--- config.mk ---
export PLATFORM = ihp-sg13g2
export DESIGN_NAME = multdiv_seq
export DESIGN_NICKNAME = d
export VERILOG_FILES = /design/src/rtl/multdiv_pkg.sv /design/src/rtl/div_step.sv /design/src/rtl/multdiv_seq.sv
export SDC_FILE = /design/constraint.sdc
export NUM_CORES = 1
export LEC_CHECK = 0
export ABC_AREA = 0
export BUFFER_PORTS_ARGS = -buffer_cell sg13g2_buf_2
export CAP_MARGIN = 0
export CORE_MARGIN = 18
export CORE_UTILIZATION = 40
export DETAILED_ROUTE_END_ITERATION = 12
export GPL_TIMING_DRIVEN = 0
export PLACE_DENSITY = 0.59
export SYNTH_ARGS = -nofsm -noshare
export SYNTH_HDL_FRONTEND = slang
export SYNTH_SLANG_ARGS = --single-unit
export TNS_END_PERCENT = 20
--- constraint.sdc ---
create_clock -name clock -period 4.4 [get_ports clock]
set_input_delay 0.88 -clock clock [delete_from_list [all_inputs] [get_ports clock]]
set_output_delay 0.88 -clock clock [all_outputs]
set_load 0.05 [all_outputs]
--- src/rtl/multdiv_pkg.sv ---
// Shared widths, state/op encodings and helpers for the iterative multiply/divide unit.
package multdiv_pkg;

  localparam int unsigned MD_W     = 32;
  localparam int unsigned MD_ITERS = 32;
  localparam int unsigned MD_CNT_W = 6;

  typedef enum logic [1:0] {IDLE, RUN, DONE} md_state_t;
  typedef enum logic {OP_MULT, OP_DIV} md_op_t;

  // Magnitude of a two's-complement value; 0x80000000 maps to itself as unsigned 2^31.
  function automatic logic [MD_W-1:0] md_abs(input logic [MD_W-1:0] x);
    return x[MD_W-1] ? -x : x;
  endfunction

endpackage

--- src/rtl/div_step.sv ---
// One restoring-division step: shift in a dividend bit, trial-subtract the divisor.
module div_step
  import multdiv_pkg::*;
(
  input  logic [MD_W-1:0] rem_in,
  input  logic            dvd_bit,
  input  logic [MD_W-1:0] divisor,
  output logic [MD_W-1:0] rem_out,
  output logic            q_bit
);

  logic [MD_W:0] shifted;
  logic [MD_W:0] diff;

  always_comb begin
    shifted = {rem_in, dvd_bit};
    diff    = shifted - {1'b0, divisor};
    // Borrow out of the top bit means the trial subtraction went negative.
    q_bit   = ~diff[MD_W];
    rem_out = q_bit ? diff[MD_W-1:0] : shifted[MD_W-1:0];
  end

endmodule

--- src/rtl/multdiv_seq.sv ---
// Iterative signed 32-bit multiply (radix-2 Booth) / divide (restoring) unit.
// Divide datapath is present only when MULTDIV_DIV_EN is defined.
module multdiv_seq
  import multdiv_pkg::*;
(
  input  logic            clock,
  input  logic            reset_n,
  input  logic [MD_W-1:0] data_operandA,
  input  logic [MD_W-1:0] data_operandB,
  input  logic            ctrl_MULT,
  input  logic            ctrl_DIV,
  output logic [MD_W-1:0] data_result,
  output logic            data_exception,
  output logic            data_resultRDY,
  output logic            busy
);

  md_state_t             state_q, state_d;
  logic [MD_CNT_W-1:0]   cnt_q, cnt_d;
  md_op_t                op_q, op_d;
  logic [MD_W-1:0]       mcand_q, mcand_d;
  logic [2*MD_W:0]       prod_q, prod_d;
  logic [MD_W-1:0]       result_q, result_d;
  logic                  exc_q, exc_d;

  logic                  last;
  logic [MD_W:0]         booth_sum;
  logic [2*MD_W:0]       booth_next;
  logic [2*MD_W-1:0]     product;

`ifdef MULTDIV_DIV_EN
  logic [MD_W-1:0] rem_q, rem_d;
  logic [MD_W-1:0] dvd_q, dvd_d;
  logic [MD_W-1:0] dsr_q, dsr_d;
  logic            neg_q, neg_d;
  logic            ovf_q, ovf_d;
  logic [MD_W-1:0] rem_nxt;
  logic            q_bit;
  logic [MD_W-1:0] quo;

  div_step u_div_step (
    .rem_in  (rem_q),
    .dvd_bit (dvd_q[MD_W-1]),
    .divisor (dsr_q),
    .rem_out (rem_nxt),
    .q_bit   (q_bit)
  );
`endif

  assign last = (cnt_q == MD_CNT_W'(MD_ITERS - 1));

  // Booth step on {acc, multiplier, q-1}; a 33-bit sum keeps the sign correct for -2^31.
  always_comb begin
    unique case (prod_q[1:0])
      2'b01:   booth_sum = {prod_q[2*MD_W], prod_q[2*MD_W:MD_W+1]} + {mcand_q[MD_W-1], mcand_q};
      2'b10:   booth_sum = {prod_q[2*MD_W], prod_q[2*MD_W:MD_W+1]} - {mcand_q[MD_W-1], mcand_q};
      default: booth_sum = {prod_q[2*MD_W], prod_q[2*MD_W:MD_W+1]};
    endcase
    booth_next = {booth_sum, prod_q[MD_W:1]};
    product    = booth_next[2*MD_W:1];
  end

  always_comb begin
    state_d  = state_q;
    cnt_d    = cnt_q;
    op_d     = op_q;
    mcand_d  = mcand_q;
    prod_d   = prod_q;
    result_d = result_q;
    exc_d    = exc_q;
`ifdef MULTDIV_DIV_EN
    rem_d    = rem_q;
    dvd_d    = dvd_q;
    dsr_d    = dsr_q;
    neg_d    = neg_q;
    ovf_d    = ovf_q;
    quo      = {dvd_q[MD_W-2:0], q_bit};
`endif

    case (state_q)
      RUN: begin
        cnt_d = cnt_q + MD_CNT_W'(1);
        if (op_q == OP_MULT) begin
          prod_d = booth_next;
          if (last) begin
            result_d = product[MD_W-1:0];
            exc_d    = product[2*MD_W-1:MD_W] != {MD_W{product[MD_W-1]}};
          end
        end
`ifdef MULTDIV_DIV_EN
        else begin
          // Quotient bits shift into the vacated low end of the dividend register.
          rem_d = rem_nxt;
          dvd_d = quo;
          if (last) begin
            if (dsr_q == '0) begin
              result_d = '0;
              exc_d    = 1'b1;
            end else begin
              result_d = neg_q ? -quo : quo;
              exc_d    = ovf_q;
            end
          end
        end
`endif
        if (last) state_d = DONE;
      end

      IDLE, DONE: begin
        state_d = IDLE;
        if (ctrl_MULT) begin
          op_d    = OP_MULT;
          mcand_d = data_operandA;
          prod_d  = {{MD_W{1'b0}}, data_operandB, 1'b0};
          cnt_d   = '0;
          state_d = RUN;
        end else if (ctrl_DIV) begin
          op_d = OP_DIV;
`ifdef MULTDIV_DIV_EN
          rem_d   = '0;
          dvd_d   = md_abs(data_operandA);
          dsr_d   = md_abs(data_operandB);
          neg_d   = data_operandA[MD_W-1] ^ data_operandB[MD_W-1];
          ovf_d   = (data_operandA == {1'b1, {(MD_W-1){1'b0}}}) && (data_operandB == '1);
          cnt_d   = '0;
          state_d = RUN;
`else
          result_d = '0;
          exc_d    = 1'b1;
          state_d  = DONE;
`endif
        end
      end

      default: state_d = IDLE;
    endcase
  end

  always_ff @(posedge clock or negedge reset_n) begin
    if (!reset_n) begin
      state_q  <= IDLE;
      cnt_q    <= '0;
      op_q     <= OP_MULT;
      mcand_q  <= '0;
      prod_q   <= '0;
      result_q <= '0;
      exc_q    <= 1'b0;
`ifdef MULTDIV_DIV_EN
      rem_q    <= '0;
      dvd_q    <= '0;
      dsr_q    <= '0;
      neg_q    <= 1'b0;
      ovf_q    <= 1'b0;
`endif
    end else begin
      state_q  <= state_d;
      cnt_q    <= cnt_d;
      op_q     <= op_d;
      mcand_q  <= mcand_d;
      prod_q   <= prod_d;
      result_q <= result_d;
      exc_q    <= exc_d;
`ifdef MULTDIV_DIV_EN
      rem_q    <= rem_d;
      dvd_q    <= dvd_d;
      dsr_q    <= dsr_d;
      neg_q    <= neg_d;
      ovf_q    <= ovf_d;
`endif
    end
  end

  assign data_result    = result_q;
  assign data_exception = exc_q;
  assign data_resultRDY = (state_q == DONE);
  assign busy           = (state_q == RUN);

endmodule

# Yosys cells after proc, flatten, opt, wreduce, memory -nomap -nowiden
# Index checks and enable logic that the tools add are counted.
totals:
  input_bits: 68
  romBits: 0
  ramBits: 0
  word_cells: 51
  latchBits: 0
  reg_bits: 139
  memories: 0
classes:
  n_reduce_logical: 9
  order_cmp: 0
  n_eq_ne: 11
  n_mux: 21
  add_sub_neg: 3
  shifts: 0
  n_mul: 0
  div_mod_pow: 0
  bitwise_logic: 0
op_table:
  columns: ["cell", "n"]
  rows:
  - ["$mux 65", 2]
  - ["$pmux 65 s2", 1]
  - ["$mux 32", 4]
  - ["$pmux 33 s2", 1]
  - ["$pmux 32 s2", 1]
  - ["$add 32x32->33", 1]
  - ["$sub 32x32->33", 1]
  - ["$ne 32x32->1", 1]
  - ["$pmux 6 s2", 1]
  - ["$ne 2x2->1 const B", 4]
  - ["$add 6x1->6 const B", 1]
  - ["$eq 6x5->1 const B", 1]
  - ["$mux 2", 3]
  - ["$mux 6", 1]
  - ["$reduce_and 2->1", 3]
  - ["$mux 1", 5]
  - ["$reduce_and 5->1", 1]
  - ["$eq 2x1->1 const B", 2]
  - ["$eq 2x2->1 const B", 2]
  - ["$pmux 2 s2", 1]
  - ["$reduce_bool 2->1", 2]
  - ["$reduce_and 3->1", 1]
  - ["$logic_not 2->1", 1]
  - ["$ne 2x1->1 const B", 1]
  - ["2 further kinds", 2]

# Depth between registers and ports, before layout
# Gate-level depths: netlist of run 1.
depth:
  word_depth: 6
  depth_mapped: 28

# Least setup slack after synthesis of run 1
# No wires, ideal clock.
synth_path:
  path_kind: "register to register"
  startpoint: "register mcand_q[1]"
  endpoint: "register exc_q, in the netlist data_exception"
  t_required_ps: 4271
  path_slack_ps: 1029
  n_path_buf: 3
  setup_ps: 129
  stages_incl_launch_ff: 28
  arrival_time_ps: 3242
  path_cell_list: "dfrbpq_1 > buf_8 > nor4_2 > and4_1 > buf_2 > and3_2 > nor2b_1 > nand2b_2 > nor4_2 > nand2b_2 > o21ai_1 > xor2_1 > xnor2_1 > nor3_1 > nand2_1 > a221oi_1 > o21ai_1 > and4_1 > buf_4 > a21oi_2 > o21ai_1 > a21oi_1 > xnor2_1 > nor2_1 > xnor2_1 > nor4_1 > mux2_1 > a22oi_1"
synth_via:
  elab_chain_len: 6
  elab_cells_between_ends: 7
  classes_between: "add/sub: 2; eq/ne: 1; mux: 4"
synth_lines:
  columns: ["item", "line_no", "text"]
  rows:
  - ["start, declared", "multdiv_seq.sv:21", "logic [MD_W-1:0] mcand_q, mcand_d;"]
  - ["start signal, assigned", "multdiv_seq.sv:159", "mcand_q <= mcand_d;"]
  - ["$sub 32x32->33 / $add 32x32->33 (equally long branches)", "multdiv_seq.sv:56, multdiv_seq.sv:55", null]
  - ["$pmux 33 s2 (*)", "multdiv_seq.sv:54", "unique case (prod_q[1:0])"]
  - ["$ne 32x32->1 (*)", "multdiv_seq.sv:87", "exc_d = product[2*MD_W-1:MD_W] != {MD_W{product[MD_W-1]}};"]
  - ["$mux 1 (*)", "multdiv_seq.sv:85", "if (last) begin"]
  - ["$mux 1 (*)", "multdiv_seq.sv:83", "if (op_q == OP_MULT) begin"]
  - ["$pmux 1 s2 (*)", "multdiv_seq.sv:80", "case (state_q)"]
  - ["end signal, assigned", "multdiv_seq.sv:147", "exc_q <= 1'b0;"]
  - ["end signal, assigned", "multdiv_seq.sv:162", "exc_q <= exc_d;"]
  - ["end, declared", "multdiv_seq.sv:24", "logic exc_q, exc_d;"]
# Every way passes the cells marked *; elsewhere a longest branch is shown, timed or not. The select of a mux whose other input is x is not followed.
# A chain may end at the register's enable or synchronous reset.

# Worst setup path after layout of run 1
layout_path:
  startpoint: "register prod_q[1]"
  endpoint: "register exc_q, in the netlist data_exception"
layout_via:
  elab_chain_len: 6
  elab_cells_between_ends: 7
  classes_between: "eq/ne: 3; mux: 4"
layout_lines:
  columns: ["item", "line_no", "text"]
  rows:
  - ["start, declared", "multdiv_seq.sv:22", "logic [2*MD_W:0] prod_q, prod_d;"]
  - ["start signal, assigned", "multdiv_seq.sv:160", "prod_q <= prod_d;"]
  - ["$eq 2x2->1 / $eq 2x1->1 (equally long branches)", "multdiv_seq.sv:54", null]
  - ["$pmux 33 s2 (*)", "multdiv_seq.sv:54", null]
  - ["$ne 32x32->1 (*)", "multdiv_seq.sv:87", null]
  - ["$mux 1 (*)", "multdiv_seq.sv:85", null]
  - ["$mux 1 (*)", "multdiv_seq.sv:83", null]
  - ["$pmux 1 s2 (*)", "multdiv_seq.sv:80", null]
# Marked as above.

==> results of run 1 <==
[synth_stat cells, types with 3 or more instances]
master      n  share of area
a221oi_1   18          0.015
nand3_1    61          0.031
and4_1     10         0.0081
buf_1      91          0.037
nand3b_1    6         0.0042
nor3_1     23          0.012
and3_1      6         0.0042
a21o_1     12         0.0085
xnor2_1    80          0.065
nand2b_1   51          0.026
a21oi_1    68          0.034
nand4_1    17          0.010
nor2_2      3         0.0018
o21ai_1   181          0.091
a22oi_1    26          0.016
and2_1     44          0.022
nor4_2      6         0.0073
buf_2      21          0.011
dfrbpq_1  139           0.38
a21oi_2     3         0.0024
buf_8       3         0.0039
nor2b_1    24          0.012
buf_4       5         0.0040
or3_1       4         0.0028
inv_1      45          0.014
nand2_1   170          0.069
mux2_1     29          0.029
or2_1      11         0.0056
nor4_1     13         0.0079
or4_1       5         0.0040
xor2_1     24          0.019
nor2_1     99          0.040
[state kept, by name (all words and copies together), names as in the netlist]
signal	cells
data_result	32
state_q	2
data_exception	1
mcand_q	32
prod_q	65
op_q	1
cnt_q	6
[worst max-delay path: cells and delay by family (launching register included)]
family	cells	cell delay [ps]
compound gates	14	1570
buf+inv	9	1120
simple gates	6	800
flops	1	230
xor+xnor	1	150
mux	1	110
[timing repair]
item | 4_1_cts | 5_1_grt
setup buffers | 0 | 19
pin swaps | 1 | 16
resized for setup | 6 | 19
endpoints found under the hold margin | 0 | 0
endpoints found under the setup margin | 3 | 4
[cell families after synthesis]
group,after synthesis,synth area share
muxes,29,0.0293
DFF,139,0.379
buffers and inverters,165,0.0690
xor gates and xnor gates,104,0.0840
and+or+nand+nor,559,0.272
AOI/OAI and AO/OA,308,0.167
[stage by stage]
| step | setup WS, ps | instances |
|---|---|---|
| CTS | 2.38 | 1572 |
| detailed placement | -297 | 1512 |
| floorplan | 1030 | 1304 |
| global route | -9.69 | 1591 |
| global placement | 365 | 1406 |
| finish | 323 | 1591 |
[cell type report]
class,instances,area share
Multi-Input combinational cell,1000,0.463
Sequential cell,139,0.317
Inverter,45,0.0114
Timing Repair Buffer,227,0.0894
Buffer,120,0.0464
Clock inverter,11,0.00279
Clock buffer,49,0.0700
[cell usage in the layout, fill, tap and decap left out, types with 29 or more instances in the layout]
cell type,n
dfrbpq_1,139
nand2b_1,50
a21oi_1,68
buf_1,198
buf_8,38
nor2_1,98
inv_1,56
nand2_1,170
mux2_1,29
xnor2_1,80
buf_2,134
o21ai_1,181
nand3_1,61
and2_1,44
[worst paths after layout]
path / start / end / cells after the start
setup / recovery: prod_q[1]$_DFFE_PN0P_ / data_exception$_DFFE_PN0P_ / 31
max in group asynchronous: reset_n / prod_q[0]$_DFFE_PN0P_ / 6
setup reg to reg: prod_q[1]$_DFFE_PN0P_ / data_exception$_DFFE_PN0P_ / 31
min in group asynchronous: reset_n / mcand_q[28]$_DFFE_PN0P_ / 2
hold reg to reg: data_result[11]$_DFFE_PN0P_ / data_result[11]$_DFFE_PN0P_ / 2
hold / removal: data_result[11]$_DFFE_PN0P_ / data_result[11]$_DFFE_PN0P_ / 2
[layer usage]
| layer | share of wire | wire, um |
|---|---|---|
| Metal2 | 0.51 | 22300 |
| Metal3 | 0.47 | 20400 |
| Metal4 | 0.027 | 1190 |
| Metal5 | 0 | 0 |
==> results.cfg, run 1 <==
[run_status]
status = finished, violations left
violations = fanout limit

[logic_synthesis]
synth_area_um2 = 18000
synth-main-ff-cell = dfrbpq_1
ys_seq_elements = 139
synth_cell_types = 36
avgSynthCellArea_um2 = 13.8
yosys_warnings = 1
netlist_instances = 1304
syn_nets = 1372
seq_area_frac_synth = 0.379

[detailed_routing]
dr.pass1.iters = 5
drc = 0
drt_iter0_markers = 750
vias = 9903
wl_per_cell_um = 27.6
viasPerCell = 6.22
ant_nets = 0
wirelength_um = 44000

[cells_and_area]
regArea_um2 = 6810
fin_util = 0.488
layout.nets = 1650
syn_to_final_growth_pct = 19.5
drive_above_1_share = 0.138
diodes = 0
stdcell_area_um2 = 21500
multiInputGateArea_um2 = 9940
num-fill-cells = 2701

[setup_path]
r2r_slack_ps = 320
worstPathArrival_ps = 4310
required_ps = 4640
cp_slowest_cell = dfrbpq_1
path_class = flip-flop to flip-flop
path_max_fanout = 8
start_kind = flip-flop
endpoint_kind = flip-flop
crit_top_cell = o21ai_1
max_stage_delay_ps = 230

[cts]
numCtsBuffers = 49
cts_sinks = 139
cts_tree = done
clockBufferDepth = 3
insertion_delay_ps = 370
postCtsHoldBufs = 0
root_buffer = buf_8
clk_pin_slew_ps = 30
htree_num_levels = 5

[die]
die_y_um = 248
num_tap_cells = 0
die_w_um = 248
io_pins = 103
start_util = 0.408
fp.coreArea_um2 = 44000
rows = 55
dieArea_um2 = 61500

[placed_design]
placed_area_um2 = 19700
io_buffer_count = 102
place.gp.congestion = 0.512
place_hpwl_um = 34500

[global_routing]
metal3_usage = 0.159
grt_max_degree = 17
grt.busiest_layer = Metal2
grt_overflow_total = 0
gr-usage-metal4 = 0.000424
grt_antenna_before_repair = 0
gr-usage-all-layers = 0.0942
grt_pass1_vias = 9912
grt_pass1_wl_um = 68000
grt_util_metal2 = 0.224

[timing]
hold_viol = 0
finalClockSkew_ps = 9.62
drv_slew = 0
relSlewSlack = 0.834
finalCritPeriodShare = 0.927
hold-worst-slack_ps = 279
max_freq_mhz = 245
drv_fanout = 1
fin_crit_ps = 4080
worstMarginPinSlew_ps = 417
tns_ps = 0
setup_viol = 0

[min_path]
hold_class = flip-flop to flip-flop

[run]
drv_cap = 0
Power of run 1 is left out: the tool's default activity adds up to more than one toggle a clock period on the data nets, which glitch-free logic cannot reach.
==> run 2, diff against run 1 <==
--- a/config.mk
+++ b/config.mk
@@ -12,7 +12,7 @@
 export CORE_UTILIZATION = 40
 export DETAILED_ROUTE_END_ITERATION = 12
 export GPL_TIMING_DRIVEN = 0
-export PLACE_DENSITY = 0.59
+export PLACE_DENSITY = 0.64
 export SYNTH_ARGS = -nofsm -noshare
 export SYNTH_HDL_FRONTEND = slang
 export SYNTH_SLANG_ARGS = --single-unit
==> run 2 against run 1 <==
The flow still finishes with violations (fanout limit). Sequential share of layout area hardly changed. Critical path depth stayed put. Register-to-register slack improved by 20 ps. Via count down 0.60%. Global-route usage shrank 0.16 points. Cell area about the same. Final cell count unchanged. Count of clock-buffer cells in the layout unchanged. Hold slack gained 0.78 ps. Critical endpoint unchanged. Largest cell class unchanged.
==> results.cfg, run 2 (synthesis gave the netlist of run 1 again) <==
[timing]
fin_ws_ps = 341
finalCritPeriodShare = 0.923
hold-worst-slack_ps = 280
relSlewSlack = 0.813
hold_viol = 0
max_freq_mhz = 246
drv_fanout = 1
worstMarginPinSlew_ps = 468
finalClockSkew_ps = 10.9
setup_viol = 0
drv_slew = 0
fin_crit_ps = 4060

[setup_path]
worstPathArrival_ps = 4290
endpoint = data_exception$_DFFE_PN0P_
required_ps = 4630
path_max_fanout = 8
worst-path-stages = 31
start_kind = flip-flop
critPathBufInv = 9
r2r_slack_ps = 340
startpoint = prod_q[1]$_DFFE_PN0P_
path_class = flip-flop to flip-flop
cp_slowest_cell = a221oi_1
endpoint_kind = flip-flop
cp_top_family = compound AO/OA/AOI/OAI gates
max_stage_delay_ps = 230
r2r_end = data_exception$_DFFE_PN0P_
r2r.worst_path.cells = 31
r2r-start = prod_q[1]$_DFFE_PN0P_

[die]
fp.coreArea_um2 = 44000
die_w_um = 248
start_util = 0.408
dieArea_um2 = 61500
die_y_um = 248
io_pins = 103
num_tap_cells = 0
rows = 55

[cts]
clockBufferDepth = 3
insertion_delay_ps = 370
cts_sinks = 139
cts_tree = done
numCtsBuffers = 49
htree_num_levels = 5
clk_pin_slew_ps = 30
root_buffer = buf_8

[global_routing]
grt_antenna_before_repair = 0
grt_pass1_wl_um = 67100
gr-usage-all-layers = 0.0925
grt_pass1_vias = 9986
grt_max_degree = 17
grt_overflow_total = 0

[cells_and_area]
layout.nets = 1650
syn_to_final_growth_pct = 19.5
max_flop_register = prod_q
final_common_cell = buf_1
largest_reg_flops = 65
num-fill-cells = 2645
final_cell_mix = 196 x buf_1, 181 x o21ai_1, 170 x nand2_1, 139 x dfrbpq_1, 134 x buf_2
diodes = 0
drive_above_1_share = 0.140

[detailed_routing]
wirelength_um = 43400
drc = 0
ant_nets = 0
wl_per_cell_um = 27.3
viasPerCell = 6.19
vias = 9844
drt_iter0_markers = 562
dr.pass1.iters = 5

[placed_design]
dp_slack_ps = -179
io_buffer_count = 102
place_hpwl_um = 33800
place.gp.congestion = 0.519

[run_status]
violations = fanout limit
status = finished, violations left

[min_path]
whs_path_depth = 2
hold_class = flip-flop to flip-flop

[run]
drv_cap = 0
run 2: cell types whose count changed in the layout (fill, tap and decap cells not counted):
| cell | change |
|---|---|
| buf_4 | +3 |
| nor3_2 | -1 |
| inv_2 | +1 |
| nor4_1 | -1 |
| nor3_1 | +1 |
| buf_8 | -1 |
| inv_1 | -1 |
| buf_1 | -2 |
| nor4_2 | +1 |
run 2: tightest hold or removal path: stages (launching register included):
cell and delay [ps]:
dfrbpq_1 170, nand2_1 30, o21ai_1 40
run 2: per-stage QoR:
step | instances | TNS [ps] | cell area, um^2 | util
global route | 1591 | -30.0 | 21500 | 0.488
CTS | 1574 | 0 | 21300 | 0.483
global placement | 1406 | 0 | 18900 | 0.429
detailed placement | 1512 | -179 | 19700 | 0.447
finish | 1591 | 0 | 21500 | 0.488
floorplan | 1304 | 0 | 18000 | -
run 2: worst min-delay path by stage:
stage	start	to	slack, ps
CTS	prod_q[3]$_DFFE_PN0P_	prod_q[3]$_DFFE_PN0P_	280
global placement	prod_q[11]$_DFFE_PN0P_	prod_q[11]$_DFFE_PN0P_	270
detailed placement	prod_q[3]$_DFFE_PN0P_	prod_q[3]$_DFFE_PN0P_	280
floorplan	prod_q[10]$_DFFE_PN0P_	prod_q[10]$_DFFE_PN0P_	260
finish	prod_q[5]$_DFFE_PN0P_	prod_q[5]$_DFFE_PN0P_	280
global route	prod_q[5]$_DFFE_PN0P_	prod_q[5]$_DFFE_PN0P_	290
run 2: final cells by class:
| cell class | count | area, um^2 | share of cell area |
|---|---|---|---|
| inverter | 45 | 247 | 0.0115 |
| multi-input combinational | 1000 | 9940 | 0.463 |
| clock buffer | 49 | 1500 | 0.0700 |
| sequential | 139 | 6810 | 0.317 |
| buffer | 120 | 998 | 0.0464 |
| timing repair buffer | 227 | 1920 | 0.0895 |
| clock inverter | 11 | 59.9 | 0.00279 |
run 2: what timing repair did:
action | CTS | global route
hold buffers | 0 | 0
setup buffers | 2 | 17
pin swaps | 1 | 12
resized for setup | 5 | 21
endpoints found under the setup margin | 1 | 3
cloned | 0 | 0
run 2: per-layer routing:
| layer | track usage | vias to the layer above | wire length (um) |
|---|---|---|---|
| Metal1 | - | 5093 | - |
| Metal2 | 0.222 | 4513 | 22100 |
| Metal3 | 0.153 | 238 | 20000 |
| Metal4 | 0.00184 | 0 | 1260 |
| Metal5 | 0 | - | 0 |
Power of run 2 is left out for the same reason.
==> run 3, diff against run 2 <==
--- a/config.mk
+++ b/config.mk
@@ -13,6 +13,7 @@
 export DETAILED_ROUTE_END_ITERATION = 12
 export GPL_TIMING_DRIVEN = 0
 export PLACE_DENSITY = 0.64
+export RECOVER_POWER = 25
 export SYNTH_ARGS = -nofsm -noshare
 export SYNTH_HDL_FRONTEND = slang
 export SYNTH_SLANG_ARGS = --single-unit
==> run 3 against run 2 <==
The run still ends with fanout limit unresolved. Wire length about the same. Largest cell class unchanged. Via count about the same. Clock skew about the same. Critical path type unchanged. Cell area about the same. Sequential share of layout area about the same. Core utilization about the same. Non-clock buffer count unchanged. Maximum frequency about the same. Register-to-register slack about the same.
==> results.cfg, run 3 (synthesis gave the netlist of run 1 again) <==
[die]
num_tap_cells = 0
die_w_um = 248
fp.coreArea_um2 = 44000
rows = 55
die_y_um = 248
dieArea_um2 = 61500
io_pins = 103
start_util = 0.408

[detailed_routing]
ant_nets = 0
wl_per_cell_um = 27.2
drt_iter0_markers = 562
vias = 9845
metal4_length_um = 1250
drc = 0
route.metal3.wl_um = 20000
wl_metal2_um = 22100
viasPerCell = 6.19
highest_layer = Metal4
dr.pass1.iters = 5
wirelength_um = 43300

[timing]
drv_slew = 0
drv_fanout = 1
fin_ws_ps = 342
max_freq_mhz = 246
worstMarginPinSlew_ps = 468
finalCritPeriodShare = 0.922
tns_ps = 0
hold_viol = 0
fin_crit_ps = 4060
setup_viol = 0
relSlewSlack = 0.813
finalClockSkew_ps = 11.1

[cells_and_area]
syn_to_final_growth_pct = 19.5
largest_reg_flops = 65
max_flop_register = prod_q
final_common_cell = buf_1
layout.nets = 1650
drive_above_1_share = 0.139
diodes = 0
final_cell_mix = 197 x buf_1, 181 x o21ai_1, 170 x nand2_1, 139 x dfrbpq_1, 133 x buf_2

[cts]
cts_tree = done
htree_num_levels = 5
root_buffer = buf_8
clockBufferDepth = 3
clk_pin_slew_ps = 30
insertion_delay_ps = 370
cts_sinks = 139
numCtsBuffers = 49
postCtsHoldBufs = 0

[placed_design]
place_hpwl_um = 33800
io_buffer_count = 102
place.gp.congestion = 0.519
dp_slack_ps = -179

[global_routing]
grt_pass1_vias = 9986
grt_antenna_before_repair = 0
gr-usage-all-layers = 0.0925
grt_overflow_total = 0
grt_max_degree = 17
grt_pass1_wl_um = 67100

[setup_path]
path_class = flip-flop to flip-flop
path_max_fanout = 8
max_stage_delay_ps = 230
start_kind = flip-flop
required_ps = 4640
endpoint_kind = flip-flop
worstPathArrival_ps = 4290
cp_slowest_cell = a221oi_1

[min_path]
hold_class = flip-flop to flip-flop

[run_status]
violations = fanout limit
status = finished, violations left

[run]
drv_cap = 0
## run 3: changes by cell type in the layout (fill, tap and decap cells not counted)
cell,change
buf_2,-1
buf_1,+1
## run 3: final cells by class
| class | instances | area [um^2] |
|---|---|---|
| flip-flops and latches | 139 | 6810 |
| repair buffers | 227 | 1920 |
| clock buffers | 49 | 1500 |
| clock inverters | 11 | 59.9 |
| plain buffers | 120 | 998 |
| fillers | 2646 | 22500 |
| inverters | 45 | 247 |
| multi-input cells | 1000 | 9940 |
## run 3: metrics by stage
stage	area, um^2	utilization	hold WS [ps]	std cells
after floorplan	18000	-	262	1304
after global placement	18900	0.429	272	1406
after detailed placement	19700	0.447	275	1512
after CTS	21300	0.483	283	1574
after global routing	21500	0.488	293	1591
final	21500	0.488	280	1591
## run 3: repair_timing
action / in CTS / in global routing
pin swaps: 1 / 12
resized for setup: 5 / 21
setup endpoints to repair: 1 / 3
setup buffers: 2 / 17
## run 3: path summary, 6_finish.rpt
check / depth (start not counted) / startpoint / endpoint / slack (ps)
setup / recovery: 31 / prod_q[1]$_DFFE_PN0P_ / data_exception$_DFFE_PN0P_ / 340
hold / removal: 2 / prod_q[5]$_DFFE_PN0P_ / prod_q[5]$_DFFE_PN0P_ / 280
setup reg to reg: 31 / prod_q[1]$_DFFE_PN0P_ / data_exception$_DFFE_PN0P_ / 340
hold reg to reg: 2 / prod_q[5]$_DFFE_PN0P_ / prod_q[5]$_DFFE_PN0P_ / 280
max in group asynchronous: 7 / reset_n / prod_q[22]$_DFFE_PN0P_ / 2320
min in group asynchronous: 2 / reset_n / prod_q[60]$_DFFE_PN0P_ / 900
## run 3: critical path: cells and delay by family, from the launching register on
kind,cells,cell delay [ps]
buf+inv,9,1100
simple gates,6,770
mux,1,110
compound gates,14,1580
xor+xnor,1,150
flops,1,220
## run 3: routing by layer
metal / global-route usage / up-vias
Metal4: 0.00184 / 0
Metal2: 0.222 / 4518
Metal1: - / 5093
Metal3: 0.153 / 234
Metal5: 0 / -
Power of run 3 is left out for the same reason.
